`src/rtl/noc_bridge_narrow_wide_pkg.sv`:
```
// Shared types for the narrow/wide NoC bridge.
//   selected_channel_type_e : which traffic class currently owns the AXIS link
//   sched_sel_e             : scheduler mux select for the AXIS payload/hdr/strb
//   hdr_e                   : header tag the output mux places on the link
package noc_bridge_narrow_wide_pkg;

  typedef enum logic {
    narrowChan = 1'b0,
    wideChan   = 1'b1
  } selected_channel_type_e;

  typedef enum logic [1:0] {
    SEL_NREQ = 2'b00,
    SEL_NRSP = 2'b01,
    SEL_WIDE = 2'b10
  } sched_sel_e;

  typedef enum logic [1:0] {
    narrow_request  = 2'b00,
    narrow_response = 2'b01,
    wide_channel    = 2'b10
  } hdr_e;

  // Output mux helper: scheduler select onto the link header tag.
  function automatic hdr_e sel_to_hdr(input sched_sel_e sel);
    case (sel)
      SEL_NRSP: sel_to_hdr = narrow_response;
      SEL_WIDE: sel_to_hdr = wide_channel;
      default:  sel_to_hdr = narrow_request;
    endcase
  endfunction

endpackage

```
`src/rtl/floo_sched_stat_cnt.sv`:
```
// Per-source beat statistics counter. Wraps from all-ones to zero.
//   clk_i  in   clock
//   rst_i  in   asynchronous active-high reset
//   clr_i  in   synchronous clear, wins over a same-cycle increment
//   inc_i  in   count one beat
//   cnt_o  out  current count
module floo_sched_stat_cnt #(
  parameter int unsigned Width = 32
) (
  input  logic             clk_i,
  input  logic             rst_i,
  input  logic             clr_i,
  input  logic             inc_i,
  output logic [Width-1:0] cnt_o
);

  always_ff @(posedge clk_i or posedge rst_i) begin
    if (rst_i) begin
      cnt_o <= '0;
    end else if (clr_i) begin
      cnt_o <= '0;
    end else if (inc_i) begin
      cnt_o <= cnt_o + 1'b1;
    end
  end

endmodule

```
`src/rtl/floo_axis_chan_scheduler.sv`:
```
// Scheduler for the single outgoing AXIS link shared by narrow request, narrow
// response and wide flit sources. Two traffic classes (NARROW/WIDE) with live
// beat quotas, round-robin between the two narrow sources, selection held
// across a stalled beat. Drives grant/select only, no data.
//   clk_i, rst_i                      clock, async active-high reset
//   nreq/nrsp/wide_valid_i            source flit pending
//   nreq/nrsp/wide_gnt_o              source flit accepted this cycle
//   out_valid_o, out_ready_i          AXIS tvalid/tready
//   sel_o                             sched_sel_e mux select
//   cfg_narrow/wide_quota_i           max consecutive beats while the other class waits (0 == 1)
//   stat_clr_i                        clear all statistics counters
//   stat_nreq/nrsp/wide_o             wrapping beat counters per source
//
// state (class_q) | meaning
// narrowChan      | narrow request/response share the link, round-robin
// wideChan        | wide source owns the link
module floo_axis_chan_scheduler
  import noc_bridge_narrow_wide_pkg::*;
#(
  parameter int unsigned QuotaWidth = 4,
  parameter int unsigned StatWidth  = 32
) (
  input  logic                  clk_i,
  input  logic                  rst_i,
  input  logic                  nreq_valid_i,
  input  logic                  nrsp_valid_i,
  input  logic                  wide_valid_i,
  output logic                  nreq_gnt_o,
  output logic                  nrsp_gnt_o,
  output logic                  wide_gnt_o,
  output logic                  out_valid_o,
  input  logic                  out_ready_i,
  output logic [1:0]            sel_o,
  input  logic [QuotaWidth-1:0] cfg_narrow_quota_i,
  input  logic [QuotaWidth-1:0] cfg_wide_quota_i,
  input  logic                  stat_clr_i,
  output logic [StatWidth-1:0]  stat_nreq_o,
  output logic [StatWidth-1:0]  stat_nrsp_o,
  output logic [StatWidth-1:0]  stat_wide_o
);

  selected_channel_type_e class_q, class_d;
  sched_sel_e             rr_q, rr_d, sel_q, sel_d, sel;
  logic [QuotaWidth-1:0]  cnt_q, cnt_d;
  logic                   lock_q, lock_d;

  logic                   narrow_any, src_valid, hs;
  logic                   own_valid, other_valid, quota_hit, do_switch;
  logic [QuotaWidth:0]    cnt_inc, quota_lim;

  always_ff @(posedge clk_i or posedge rst_i) begin
    if (rst_i) begin
      class_q <= narrowChan;
      cnt_q   <= '0;
      rr_q    <= SEL_NREQ;
      sel_q   <= SEL_NREQ;
      lock_q  <= 1'b0;
    end else begin
      class_q <= class_d;
      cnt_q   <= cnt_d;
      rr_q    <= rr_d;
      sel_q   <= sel_d;
      lock_q  <= lock_d;
    end
  end

  always_comb begin
    narrow_any = nreq_valid_i | nrsp_valid_i;

    // A stalled beat keeps its source; otherwise class rules pick one.
    // Narrow idle falls back to rr_q, whose valid is then low anyway.
    sel = rr_q;
    if (lock_q) begin
      sel = sel_q;
    end else if (class_q == wideChan) begin
      sel = SEL_WIDE;
    end else if (nreq_valid_i & nrsp_valid_i) begin
      sel = rr_q;
    end else if (nreq_valid_i) begin
      sel = SEL_NREQ;
    end else if (nrsp_valid_i) begin
      sel = SEL_NRSP;
    end

    case (sel)
      SEL_NREQ: src_valid = nreq_valid_i;
      SEL_NRSP: src_valid = nrsp_valid_i;
      SEL_WIDE: src_valid = wide_valid_i;
      default:  src_valid = 1'b0;
    endcase

    out_valid_o = ~rst_i & src_valid;
    sel_o       = rst_i ? SEL_NREQ : sel;
    hs          = out_valid_o & out_ready_i;
    nreq_gnt_o  = hs & (sel == SEL_NREQ);
    nrsp_gnt_o  = hs & (sel == SEL_NRSP);
    wide_gnt_o  = hs & (sel == SEL_WIDE);

    // Quota of 0 behaves as 1; compare one bit wider so cnt_q+1 never wraps.
    cnt_inc   = {1'b0, cnt_q} + 1'b1;
    quota_lim = (class_q == narrowChan) ? {1'b0, cfg_narrow_quota_i}
                                        : {1'b0, cfg_wide_quota_i};
    if (quota_lim == '0) begin
      quota_lim = {{QuotaWidth{1'b0}}, 1'b1};
    end
    quota_hit = cnt_inc >= quota_lim;

    own_valid   = (class_q == narrowChan) ? narrow_any : wide_valid_i;
    other_valid = (class_q == narrowChan) ? wide_valid_i : narrow_any;
    do_switch   = other_valid & ((hs & quota_hit) | (~own_valid & ~lock_q));

    class_d = class_q;
    cnt_d   = cnt_q;
    rr_d    = rr_q;
    sel_d   = sel_q;
    lock_d  = lock_q;

    if (do_switch) begin
      class_d = (class_q == narrowChan) ? wideChan : narrowChan;
      cnt_d   = '0;
    end else if (hs && (cnt_q != '1)) begin
      cnt_d = cnt_inc[QuotaWidth-1:0];
    end

    if (hs && (class_q == narrowChan)) begin
      rr_d = (sel == SEL_NREQ) ? SEL_NRSP : SEL_NREQ;
    end

    if (hs) begin
      lock_d = 1'b0;
    end else if (out_valid_o) begin
      lock_d = 1'b1;
      sel_d  = sel;
    end
  end

  floo_sched_stat_cnt #(.Width(StatWidth)) u_stat_nreq (
    .clk_i (clk_i),
    .rst_i (rst_i),
    .clr_i (stat_clr_i),
    .inc_i (nreq_gnt_o),
    .cnt_o (stat_nreq_o)
  );

  floo_sched_stat_cnt #(.Width(StatWidth)) u_stat_nrsp (
    .clk_i (clk_i),
    .rst_i (rst_i),
    .clr_i (stat_clr_i),
    .inc_i (nrsp_gnt_o),
    .cnt_o (stat_nrsp_o)
  );

  floo_sched_stat_cnt #(.Width(StatWidth)) u_stat_wide (
    .clk_i (clk_i),
    .rst_i (rst_i),
    .clr_i (stat_clr_i),
    .inc_i (wide_gnt_o),
    .cnt_o (stat_wide_o)
  );

endmodule

```
`config.mk`:
```
export PLATFORM = ihp-sg13g2
export DESIGN_NAME = floo_axis_chan_scheduler
export DESIGN_NICKNAME = d
export VERILOG_FILES = /design/src/rtl/noc_bridge_narrow_wide_pkg.sv /design/src/rtl/floo_sched_stat_cnt.sv /design/src/rtl/floo_axis_chan_scheduler.sv
export SDC_FILE = /design/constraint.sdc
export NUM_CORES = 1
export LEC_CHECK = 0
export BUFFER_PORTS_ARGS = -buffer_cell sg13g2_buf_2
export CAP_MARGIN = 20
export CORE_ASPECT_RATIO = 0.7
export CORE_MARGIN = 30
export CORE_UTILIZATION = 55
export CTS_CLUSTER_SIZE = 4
export DETAILED_ROUTE_END_ITERATION = 10
export GPL_ROUTABILITY_DRIVEN = 0
export MAX_ROUTING_LAYER = Metal4
export PLACE_DENSITY = 0.81
export SYNTH_ARGS = -nofsm -noshare
export SYNTH_HDL_FRONTEND = slang
export SYNTH_SLANG_ARGS = --single-unit
export TNS_END_PERCENT = 1
```
`constraint.sdc`:
```
create_clock -name clk_i -period 5.8 [get_ports clk_i]
set_clock_uncertainty 0.1 [all_clocks]
set_input_delay 0.29 -clock clk_i [delete_from_list [all_inputs] [get_ports clk_i]]
set_output_delay 0.29 -clock clk_i [all_outputs]
set_load 0.02 [all_outputs]
```
# Word-level counts from Yosys, hierarchy flattened
# Cells that the tools add are included.
# word_totals
regBits	106
input_bits	15
# classes
add_sub_neg	4
magnitude_cmp	1
n_eq_ne	3
mux	23
bitwise	16
n_reduce_logical	10
# op_table
op	count
$mux W32	6
$add A32 B1 Y32 const B	3
$mux W4	4
$mux W2	6
$reduce_bool A2 Y1	5
$and A1 B1 Y1	9
$mux W1	6
$add A4 B1 Y5 const B	1
$ge A5 B5 Y1	1
$logic_not A5 Y1	1
$not A1 Y1	5
$ne A4 B4 Y1 const B	1
$pmux W1 S3	1
$eq A2 B1 Y1 const B	1
$eq A2 B2 Y1 const B	1
$logic_and A1 B1 Y1	2
$logic_not A2 Y1	1
$or A1 B1 Y1	2
$reduce_and A2 Y1	1

# Logic depth before layout (Yosys ltp)
# Gate-level depths: netlist of the first run.
# logic_depth
ltp_word	13
ltp_mapped	10
depth_no_buf	7

# Modules after synthesis
# Synthesis of the first run repeated with hierarchy kept, for this count alone.
# unflattened
cells_unflattened	671
area_unflattened_um2	11105.8
# modules_own_cells
mod	n_inst	cells_per_inst	area_each_um2	seq_area_each_um2
floo_sched_stat_cnt	3	187	3200.6	1567.6
floo_axis_chan_scheduler	1	110	1504.0	440.9

# Least setup slack after synthesis of the first run
# No wires, ideal clock.
# synth_path
kind	in2reg
from	input port rst_i
to	register u_stat_wide.cnt_o[28]
setup_ns	0.120
arrival_time_ns	3.371
required_ns	5.580
path_slack_ns	2.209
cell_stages	8
path_buffers	1
path_cell_list	inv_1 > nand2_1 > or4_1 > buf_4 > nor4_2 > nand4_1 > xor2_1 > nor2_2
# synth_via
elab_chain_len	5
# synth_lines
element	line_no	rtl
from (decl)	floo_axis_chan_scheduler.sv:24	input logic rst_i,
$not A1 Y1	floo_axis_chan_scheduler.sv:92	out_valid_o = ~rst_i & src_valid;
$and A1 B1 Y1	floo_axis_chan_scheduler.sv:92	
$and A1 B1 Y1	floo_axis_chan_scheduler.sv:94	hs = out_valid_o & out_ready_i;
$and A1 B1 Y1	floo_axis_chan_scheduler.sv:97	wide_gnt_o = hs & (sel == SEL_WIDE);
$reduce_bool A2 Y1 (no line)	-	
to (signal assigned)	floo_sched_stat_cnt.sv:23	cnt_o <= cnt_o + 1'b1;
to (decl)	floo_sched_stat_cnt.sv:14	output logic [Width-1:0] cnt_o
# Every way passes these cells.
# A chain may end at the register's enable or synchronous reset.

# Worst setup path in the final report of the first run
# layout_path
from	register lock_q
to	register u_stat_nrsp.cnt_o[18]
# layout_via
elab_chain_len	7
elab_cells_between_ends	9
# layout_lines
element	line_no	rtl
from (decl)	floo_axis_chan_scheduler.sv:45	logic lock_q, lock_d;
from (signal assigned)	floo_axis_chan_scheduler.sv:63	lock_q <= lock_d;
$mux W2 *	floo_axis_chan_scheduler.sv:73	if (lock_q) begin
$eq A2 B2 Y1, or another cell as far along	floo_axis_chan_scheduler.sv:85	case (sel)
$pmux W1 S3	floo_axis_chan_scheduler.sv:85	
$and A1 B1 Y1	floo_axis_chan_scheduler.sv:92	
$and A1 B1 Y1	floo_axis_chan_scheduler.sv:94	
$and A1 B1 Y1 *	floo_axis_chan_scheduler.sv:96	nrsp_gnt_o = hs & (sel == SEL_NRSP);
$reduce_bool A2 Y1 (no line) *	-	
to (signal assigned)	floo_sched_stat_cnt.sv:23	
to (decl)	floo_sched_stat_cnt.sv:14	
# Every way passes the cells marked *; elsewhere a longest branch is shown, timed or not.

==> flow_summary.json, run 1 <==
{
  "status": "finished with violations",
  "violations": "fanout limit",
  "io_buffers": 116,
  "metal2Wirelength_um": 10400,
  "leakage_nw": 434,
  "numClockSinks": 105,
  "vias": 4370,
  "pre_cts_slack_ns": 3.64,
  "post-route-util_pct": 67.2,
  "cts_hold_buf": 1,
  "drive_gt1_share_pct": 19.5,
  "r2r_slack_ns": 3.75,
  "remaining_drc_errors": 0,
  "cts_resized": 0,
  "crit_path_end_kind": "flop",
  "diodes": 0,
  "cts.clk_slew.worst_paths_ns": 0.03,
  "fin_setup_tns_ns": 0,
  "intPower_mw": 1.53,
  "h-tree-depth": 4,
  "drv_fanout": 1,
  "cp-start-kind": "flop",
  "swShare_pct": 18.9,
  "p_per_area_nw_per_um2": 160,
  "grt_usage_pct": 9.88,
  "design.core.area_um2": 17500,
  "worstReg2RegStart": "lock_q$_DFFE_PP0P_",
  "drt-wirelength-per-cell_um": 27.5,
  "clockBufferDepth": 2,
  "synthMuxAreaShare_pct": 1.83,
  "cp_max_fo": 8,
  "synth_comb_area_leader": "simple AND/OR/NAND/NOR gates",
  "finalSetupViolCount": 0,
  "final_cell_area_um2": 11800,
  "tightest_slew_ns": 0.468,
  "ir_worst_vdd_v": 0.00221,
  "combPwrFrac_pct": 11.2,
  "syn_avg_cell_area_um2": 17.1,
  "fin_crit_sh_pct": 35.3,
  "power.total_mw": 1.88,
  "dieWidth_um": 220,
  "row_count": 29,
  "crit_arrival_ns": 2.12,
  "slew_viol_final": 0,
  "grt-ovfl-total": 0,
  "final_common_cell": "nor2_1",
  "r2r_end": "u_stat_nrsp.cnt_o[18]$_DFFE_PP0P_",
  "routed_wl_um": 20100,
  "netlist_area_um2": 9910,
  "worstHoldStart": "out_ready_i",
  "cp-endpoint": "u_stat_nrsp.cnt_o[18]$_DFFE_PP0P_",
  "cts-buffers-inserted": 17,
  "worstHoldPathType": "input pin to flop",
  "syn_inst": 580,
  "first_pass_iters": 4,
  "yosys.area.top_type_share_pct": 51.9,
  "worstSkewPairLatency_ns": 0.30,
  "grt_pass1_wl_um": 31200,
  "cp-startpoint": "lock_q$_DFFE_PP0P_",
  "ys_seq_area_share_pct": 51.9,
  "synth_compound_area_share_pct": 2.40,
  "power_switching_mw": 0.356,
  "ys_seq_elements": 105,
  "grt_max_degree": 17,
  "nets": 739,
  "layout_common_cells": "nor2_1, buf_2, dfrbpq_1",
  "yosys.area.top_type": "dfrbpq_1",
  "synth_cell_types": 32,
  "synth_xor_area_share_pct": 13.8,
  "hold_viol": 0,
  "place_area_um2": 11000,
  "rsz0062_at_grt": "false",
  "ios": 117,
  "crit_type": "flop to flop",
  "drv_cap": 0,
  "wl_metal3_um": 9270,
  "metal4_length_um": 347,
  "taps": 0,
  "synth_area_leaders": "dfrbpq_1, nor2_1, xor2_1, xnor2_1, nand3_1",
  "ctsRootBufferMaster": "buf_8",
  "synth_simple_gate_area_share_pct": 26.5,
  "yosys_warnings": 1,
  "postSynthNetCount": 595,
  "post-cts-setup-buffer-count": 0,
  "cts_tree": "built",
  "p_clk_share_pct": 33.1,
  "rr_worst_depth": 8,
  "vias_per_cell": 5.99,
  "die_y_um": 172,
  "die-area_um2": 38000,
  "antenna_found_initial": 0,
  "grt_pass1_vias": 4517,
  "syn_to_final_growth_pct": 18.9,
  "drt_iter0_drc": 241,
  "highest_layer": "Metal4",
  "antenna_left": 0,
  "required_ns": 5.88,
  "fin_ws_ns": 3.75,
  "ys.flop_type": "dfrbpq_1",
  "p_seq_share_pct": 55.8,
  "start_util_pct": 56.6,
  "max_slew_margin_pct": 81.3,
  "dpl.hpwl_um": 16200,
  "fmax_mhz": 489,
  "period_minus_slack_ns": 2.05
}
cell families after synthesis:
family | count (synthesis)
buffers and inverters | 48
and+or+nand+nor | 298
muxes | 10
DFF | 105
xor gates and xnor gates | 94
AOI/OAI and AO/OA | 25
sequential cells by signal, summed over array words and instances (netlist names):
signal	flops
cnt_q	4
rr_q	1
u_stat_wide.cnt_o	32
u_stat_nreq.cnt_o	32
lock_q	1
u_stat_nrsp.cnt_o	32
sel_q	2
class_q	1
Yosys cell counts (2+ instances only):
| cell type | n |
|---|---|
| inv_1 | 18 |
| and4_1 | 6 |
| and3_1 | 13 |
| buf_1 | 22 |
| and2_1 | 6 |
| nand2_1 | 41 |
| dfrbpq_1 | 105 |
| or3_1 | 2 |
| nand2b_1 | 2 |
| xor2_1 | 53 |
| nor4_2 | 3 |
| buf_4 | 3 |
| nor3_1 | 21 |
| o21ai_1 | 10 |
| nor2_1 | 120 |
| or2_1 | 4 |
| a22oi_1 | 2 |
| xnor2_1 | 41 |
| mux2_1 | 10 |
| nor3_2 | 2 |
| buf_2 | 4 |
| nor4_1 | 6 |
| a21o_1 | 2 |
| nor2b_1 | 9 |
| nand4_1 | 21 |
| nand3_1 | 35 |
| a21oi_1 | 11 |
| nor2_2 | 3 |
| or4_1 | 2 |
through the flow:
step / std cells / hold WS (ns)
floorplan: 580 / 0.204
detailed placement: 704 / 0.208
finish: 729 / 0.148
global placement: 704 / 0.200
global route: 729 / 0.145
CTS: 729 / 0.128
power groups by stage:
stage / Combinational [mW] / Sequential, mW / Clock, mW
4_1_cts: 0.210 / 1.05 / 0.631
3_5_place_dp: 0.209 / 1.06 / 0
3_3_place_gp: 0.201 / 1.06 / 0
6_report: 0.210 / 1.05 / 0.623
5_1_grt: 0.232 / 1.05 / 0.657
2_1_floorplan: 0.179 / 1.05 / 0
per-layer routing:
metal / global-route usage (%) / up-vias
Metal5: - / -
Metal3: 11.4 / 83
Metal4: 0.117 / 0
Metal2: 17.6 / 1990
Metal1: - / 2297
worst max-delay path, cell delays in order, from the launching register on:
cell,delay [ns]
dfrbpq_1,0.22
buf_1,0.15
nor2b_1,0.13
a22oi_1,0.11
nor3_1,0.31
nand4_1,0.49
nor3_1,0.23
xnor2_1,0.15
nor2_1,0.05
area by class of cell:
cell class	count	area (um^2)
sequential	105	5140
clock inverter	7	38.1
inverter	18	98.0
fill	819	5740
multi-input combinational	427	4410
clock buffer	17	749
timing repair buffer	155	1340
how the worst min path moves through the flow:
stage	cells after the start	to
after floorplan	2	cnt_q[1]$_DFFE_PP0P_
after global placement	2	u_stat_wide.cnt_o[11]$_DFFE_PP0P_
after detailed placement	2	u_stat_wide.cnt_o[11]$_DFFE_PP0P_
after CTS	4	sel_q[0]$_DFFE_PP0P_
after global routing	4	sel_q[0]$_DFFE_PP0P_
final	4	sel_q[0]$_DFFE_PP0P_
Power figures use the tool's default switching activity.
==> inputs of run 2 (changes only) <==
--- a/config.mk
+++ b/config.mk
@@ -5,16 +5,17 @@
 export SDC_FILE = /design/constraint.sdc
 export NUM_CORES = 1
 export LEC_CHECK = 0
+export ABC_AREA = 1
 export BUFFER_PORTS_ARGS = -buffer_cell sg13g2_buf_2
 export CAP_MARGIN = 20
 export CORE_ASPECT_RATIO = 0.7
 export CORE_MARGIN = 30
-export CORE_UTILIZATION = 55
+export CORE_UTILIZATION = 50
 export CTS_CLUSTER_SIZE = 4
 export DETAILED_ROUTE_END_ITERATION = 10
 export GPL_ROUTABILITY_DRIVEN = 0
 export MAX_ROUTING_LAYER = Metal4
-export PLACE_DENSITY = 0.81
+export PLACE_DENSITY = 0.78
 export SYNTH_ARGS = -nofsm -noshare
 export SYNTH_HDL_FRONTEND = slang
 export SYNTH_SLANG_ARGS = --single-unit
==> constraint.sdc (replaced) <==
create_clock -name clk_i -period 1.8 [get_ports clk_i]
set_clock_uncertainty 0.1 [all_clocks]
set_input_delay 0.09 -clock clk_i [delete_from_list [all_inputs] [get_ports clk_i]]
set_output_delay 0.09 -clock clk_i [all_outputs]
set_load 0.02 [all_outputs]
==> run 2 against run 1 <==
Net effect: the run ends with fanout limit, setup timing unresolved; power rose to 3.2 times the previous value; critical path depth up 12; highest routed layer unchanged; worst hold slack worse by 0.049 ns; synthesized area down 3.0%; setup slack worse by 3.9 ns; sequential power rose to 3.2 times the previous value; clock-buffer cell count unchanged; synthesized cell count up 11%; largest cell class unchanged; routed wire length up 15%; global-route usage up 0.44 points; clock power rose to 3.2 times the previous value.
==> flow_summary.json, run 2 <==
{
  "yosysMostFrequentCell": "dfrbpq_1",
  "ys.flop_type": "dfrbpq_1",
  "postSynthNetCount": 656,
  "pre_cts_slack_ns": -0.0698,
  "drive_gt1_share_pct": 25.0,
  "worstPathCellList": "inv_4 > nand2_2 > nor2_2 > nand2_2 > nand2_2 > nand3_1 > nand3_1 > nand4_1 > buf_2 > buf_1 > buf_1 > buf_1 > buf_1 > buf_1 > buf_1 > buf_1 > buf_1 > nor2_1 > nor2_1 > nor3_2",
  "violations": "fanout limit, setup timing",
  "row_count": 30,
  "leakage_nw": 480,
  "antenna_found_initial": 0,
  "synth_cell_types": 33,
  "worst_path_most_repeated_cell": "buf_1",
  "yosys_warnings": 1,
  "metal4_length_um": 1070,
  "hold_viol": 0,
  "numClockSinks": 105,
  "max_stage_delay_ns": 0.21,
  "netlist_area_um2": 9620,
  "nets": 873,
  "io_buffers": 116,
  "drv_cap": 0,
  "grt_max_degree": 17,
  "dp_cells": 803,
  "status": "finished with violations",
  "max_slew_margin_pct": 90.6,
  "p_clk_share_pct": 33.4,
  "power_switching_mw": 1.16,
  "period_minus_slack_ns": 1.91,
  "combPwrFrac_pct": 11.4,
  "metal2Wirelength_um": 12200,
  "fmax_mhz": 525,
  "synth_top_cells_by_count": "dfrbpq_1, nor2_1, inv_1, nor3_1, nand2_1",
  "cp_slowest_cell": "dfrbpq_2",
  "rsz0062_at_grt": "true",
  "dieWidth_um": 226,
  "final_common_cell": "buf_2",
  "start_util_pct": 51.4,
  "h-tree-depth": 4,
  "drt_iter0_drc": 362,
  "holdWs_ns": 0.0990,
  "first_pass_iters": 5,
  "worstSkewPairLatency_ns": 0.30,
  "wl_metal3_um": 9770,
  "intPower_mw": 4.89,
  "cts.clk_slew.worst_paths_ns": 0.03,
  "ios": 117,
  "grt-ovfl-total": 0,
  "p_per_area_nw_per_um2": 491,
  "cp_max_fo": 4,
  "cts_tree": "built",
  "worstReg2RegStart": "lock_q$_DFFE_PP0P_",
  "fin_crit_sh_pct": 106,
  "p_seq_share_pct": 55.2,
  "required_ns": 1.86,
  "reg.largest.list": "u_stat_nreq.cnt_o x32, u_stat_nrsp.cnt_o x32, u_stat_wide.cnt_o x32",
  "ys_seq_elements": 105,
  "slew_viol_final": 0,
  "remaining_drc_errors": 0,
  "fin_ws_ns": -0.106,
  "syn_to_final_growth_pct": 28.2,
  "ctsRootBufferMaster": "buf_8",
  "dpl.hpwl_um": 17500,
  "layout_common_cells": "buf_2, dfrbpq_1, nor2_1",
  "grt_pass1_vias": 5103,
  "crit_path_end_kind": "flop",
  "worstHoldPathType": "input pin to flop",
  "place_area_um2": 11000,
  "yosys.area.top_type_share_pct": 53.5,
  "ir_worst_vdd_v": 0.0127,
  "vias": 5238,
  "antenna_left": 0,
  "crit_type": "flop to flop",
  "crit_arrival_ns": 1.97,
  "ys_seq_area_share_pct": 53.5,
  "stdcell_count": 863,
  "swShare_pct": 19.2,
  "tightest_slew_ns": 0.237,
  "cts-buffers-inserted": 17,
  "syn_avg_cell_area_um2": 15.0,
  "grt_usage_pct": 10.3,
  "grt_pass1_wl_um": 34500,
  "synth_area_leaders": "dfrbpq_1, nor2_1, nor3_1, inv_1, nand2_1",
  "cp-startpoint": "lock_q$_DFFE_PP0P_",
  "clockBufferDepth": 2,
  "final_cell_area_um2": 12300,
  "taps": 0,
  "drv_fanout": 1,
  "die-area_um2": 39700,
  "finalSetupViolCount": 19,
  "design.core.area_um2": 18700,
  "drt-wirelength-per-cell_um": 26.6,
  "vias_per_cell": 6.07,
  "cp-start-kind": "flop",
  "diodes": 0,
  "die_y_um": 176,
  "yosys.area.top_type": "dfrbpq_1",
  "worstHoldStart": "nrsp_valid_i",
  "syn_inst": 641,
  "routed_wl_um": 23000
}
[run 2: worst max-delay path: cells and delay by family, from the launching register on]
| kind | cells | cell delay [ns] |
|---|---|---|
| simple gates | 10 | 0.76 |
| buf+inv | 10 | 0.69 |
| flops | 1 | 0.21 |
[run 2: final timing paths]
kind	end	slack, ns	depth (start not counted)
worst min-delay path	class_q$_DFFE_PP0P_	0.1	5
worst max register to register	u_stat_nrsp.cnt_o[22]$_DFFE_PP0P_	-0.11	20
worst min register to register	u_stat_nreq.cnt_o[31]$_DFFE_PP0P_	0.19	1
worst max-delay path	u_stat_nrsp.cnt_o[22]$_DFFE_PP0P_	-0.11	20
min in group asynchronous	sel_q[1]$_DFFE_PP0P_	0.48	4
max in group asynchronous	u_stat_wide.cnt_o[30]$_DFFE_PP0P_	0.33	7
[run 2: cells by family after synthesis]
logic type	after synthesis	synth area share (%)
and+or+nand+nor	345	31.3
AOI/OAI and AO/OA	83	8.02
DFF	105	53.5
buffers and inverters	104	6.62
xor gates and xnor gates	4	0.604
[run 2: power groups by stage]
stage                     logic, mW  clock network, mW  registers [mW]
after global placement        0.541                  0            3.36
after global routing          0.752               2.13            3.35
final                         0.690               2.02            3.34
after floorplan               0.397                  0            3.36
after CTS                     0.587               2.05            3.33
after detailed placement      0.571                  0            3.36
[run 2: repair_timing]
item                                    CTS  global route
resized for setup                         7            39
pin swaps                                 3            12
hold endpoints to repair                  8             0
endpoints found under the setup margin   20            69
setup buffers                             7            25
hold buffers                              4             0
[run 2: final cells by class]
class	count	area, um^2
Multi-Input combinational cell	432	4010
Fill cell	905	6400
Clock buffer	17	749
Timing Repair Buffer	212	1840
Clock inverter	7	38.1
Inverter	90	541
Sequential cell	105	5150
[run 2: stage by stage]
stage / setup TNS [ns] / power (mW) / utilization, %
3_3_place_gp: 0 / 3.90 / 58.8
6_report: -0.787 / 6.05 / 65.8
4_1_cts: -0.0168 / 5.97 / 63.9
5_1_grt: -7.93 / 6.23 / 65.8
3_5_place_dp: -0.576 / 3.93 / 58.8
2_1_floorplan: 0 / 3.75 / -
[run 2: layer usage]
layer   track usage (%)  vias up  part of all wire (%)
Metal2             18.9     2413                    53
Metal4            0.210        0                   4.6
Metal3             11.5      196                    42
Metal5                -        -                     0
Metal1                -     2629                     -
==> inputs of run 3 (changes only) <==
--- a/config.mk
+++ b/config.mk
@@ -8,7 +8,7 @@
 export ABC_AREA = 1
 export BUFFER_PORTS_ARGS = -buffer_cell sg13g2_buf_2
 export CAP_MARGIN = 20
-export CORE_ASPECT_RATIO = 0.7
+export CORE_ASPECT_RATIO = 0.8
 export CORE_MARGIN = 30
 export CORE_UTILIZATION = 50
 export CTS_CLUSTER_SIZE = 4
==> constraint.sdc (replaced) <==
create_clock -name clk_i -period 1.8 [get_ports clk_i]
set_clock_uncertainty 0.1 [all_clocks]
set_input_delay 0.54 -clock clk_i [delete_from_list [all_inputs] [get_ports clk_i]]
set_output_delay 0.54 -clock clk_i [all_outputs]
set_load 0.02 [all_outputs]
==> run 3 against run 2 <==
Net effect: the run still ends with fanout limit, setup timing unresolved; routed wire length down 1.3%; critical path depth is 8 lower; register-to-register slack is essentially flat; final cell count grew 6.3%; global-route usage barely moved; sequential cell count unchanged; critical path type is now input pin to output pin; largest power group unchanged.
==> flow_summary.json, run 3 (synthesized netlist as in run 2, its figures left out) <==
{
  "status": "finished with violations",
  "violations": "fanout limit, setup timing",
  "remaining_drc_errors": 0,
  "vias": 5303,
  "cts-buffers-inserted": 17,
  "pre_cts_slack_ns": -0.372,
  "drv_cap": 0,
  "diodes": 0,
  "layout_common_cells": "buf_2, buf_1, dfrbpq_1",
  "drv_fanout": 1,
  "row_count": 32,
  "rsz0062_at_grt": "true",
  "io_buffers": 116,
  "vias_per_cell": 5.78,
  "crit_type": "input pin to output pin",
  "antenna_left": 0,
  "cp-start-kind": "input pin",
  "cp_max_fo": 4,
  "crit_path_end_kind": "output pin",
  "cts_tree": "built",
  "drt-wirelength-per-cell_um": 24.7,
  "reg.largest.list": "u_stat_nreq.cnt_o x32, u_stat_nrsp.cnt_o x32, u_stat_wide.cnt_o x32",
  "worstSkewPairLatency_ns": 0.29,
  "required_ns": 1.16,
  "period_minus_slack_ns": 2.01,
  "p_per_area_nw_per_um2": 469,
  "syn_to_final_growth_pct": 33.9,
  "max_slew_margin_pct": 90.2,
  "ir_worst_vdd_v": 0.0113,
  "design.core.area_um2": 18700,
  "hold_viol": 0,
  "grt_max_degree": 17,
  "antenna_found_initial": 0,
  "crit_arrival_ns": 1.37,
  "drive_gt1_share_pct": 26.7,
  "h-tree-depth": 4,
  "ctsRootBufferMaster": "buf_8",
  "fin_ws_ns": -0.214,
  "drt_iter0_drc": 394,
  "slew_viol_final": 0,
  "first_pass_iters": 5,
  "grt-ovfl-total": 0,
  "wl_metal3_um": 9630,
  "final_cell_area_um2": 12900,
  "routed_wl_um": 22700,
  "dpl.hpwl_um": 17700,
  "numClockSinks": 105,
  "die_y_um": 184,
  "place_area_um2": 11600,
  "clockBufferDepth": 2,
  "grt_pass1_wl_um": 34800,
  "finalSetupViolCount": 50,
  "nets": 927,
  "dieWidth_um": 215,
  "start_util_pct": 51.4,
  "taps": 0,
  "cts.clk_slew.worst_paths_ns": 0.03,
  "fmax_mhz": 497,
  "fin_crit_sh_pct": 112,
  "tightest_slew_ns": 0.245,
  "ios": 117,
  "leakage_nw": 445,
  "worstHoldPathType": "flop to flop",
  "final_common_cell": "buf_2",
  "grt_pass1_vias": 5251,
  "grt_usage_pct": 10.3,
  "die-area_um2": 39600,
  "metal4_length_um": 591,
  "dp_cells": 883,
  "stdcell_count": 917,
  "metal2Wirelength_um": 12500
}
==> run 3: cell count changes in the layout (fill, tap and decap cells not counted), sizes merged <==
| cell | change |
|---|---|
| buf | +58 |
| dlygate4sd3 | -4 |
==> run 3: repair_timing <==
item / 4_1_cts / 5_1_grt
setup buffers: 9 / 2
pin swaps: 11 / 13
hold endpoints to repair: 0 / 0
hold buffers: 0 / 0
endpoints found under the setup margin: 16 / 87
resized for setup: 33 / 43
==> run 3: metrics by stage <==
step | utilization [%] | hold WS [ns] | power (mW) | setup TNS (ns)
floorplan | - | 0.167 | 3.76 | -2.08
global placement | 62.2 | 0.176 | 3.95 | -14.58
detailed placement | 62.2 | 0.184 | 3.98 | -21.68
CTS | 67.7 | 0.192 | 6.05 | -2.30
global route | 68.9 | 0.215 | 6.21 | -10.23
finish | 68.9 | 0.191 | 6.04 | -4.03
==> run 3: final timing paths <==
kind	from	to	slack, ns	depth (start not counted)
worst max register to register	class_q$_DFFE_PP0P_	u_stat_wide.cnt_o[27]$_DFFE_PP0P_	-0.11	19
worst min register to register	u_stat_nreq.cnt_o[31]$_DFFE_PP0P_	u_stat_nreq.cnt_o[31]$_DFFE_PP0P_	0.19	1
worst max-delay path	nrsp_valid_i	nreq_gnt_o	-0.21	12
min in group asynchronous	rst_i	sel_q[0]$_DFFE_PP0P_	0.38	2
max in group asynchronous	rst_i	u_stat_nrsp.cnt_o[4]$_DFFE_PP0P_	0.27	6
worst min-delay path	u_stat_nreq.cnt_o[31]$_DFFE_PP0P_	u_stat_nreq.cnt_o[31]$_DFFE_PP0P_	0.19	1
==> run 3: layer usage <==
metal | vias to the layer above | share of wire (%) | GRT usage, %
Metal2 | 2433 | 55 | 19.4
Metal3 | 132 | 42 | 11.3
Metal5 | - | 0 | -
Metal4 | 0 | 2.6 | 0
Metal1 | 2738 | - | -
==> run 3: report_power, final <==
part           switching, mW  total, mW  internal, mW
registers             0.0524       3.34          3.29
clock network          0.669       2.01          1.34
logic                  0.415      0.689         0.274
total                   1.14       6.04          4.90
==> run 3: critical path, stage by stage <==
cell     delay (ns)
buf_16         0.06
nor2_2         0.06
nor2_2         0.05
nand2_2        0.04
buf_1          0.07
nand4_1        0.08
nand3_1        0.09
nand2_2        0.07
nor2b_2        0.10
nand2_2        0.10
inv_4          0.04
buf_8          0.07
==> run 3: area by class of cell <==
cell class	count	area (um^2)
clock inverter	7	38.1
fill	911	5820
clock buffer	17	749
sequential	105	5150
timing repair buffer	266	2300
inverter	90	552
multi-input combinational	432	4090
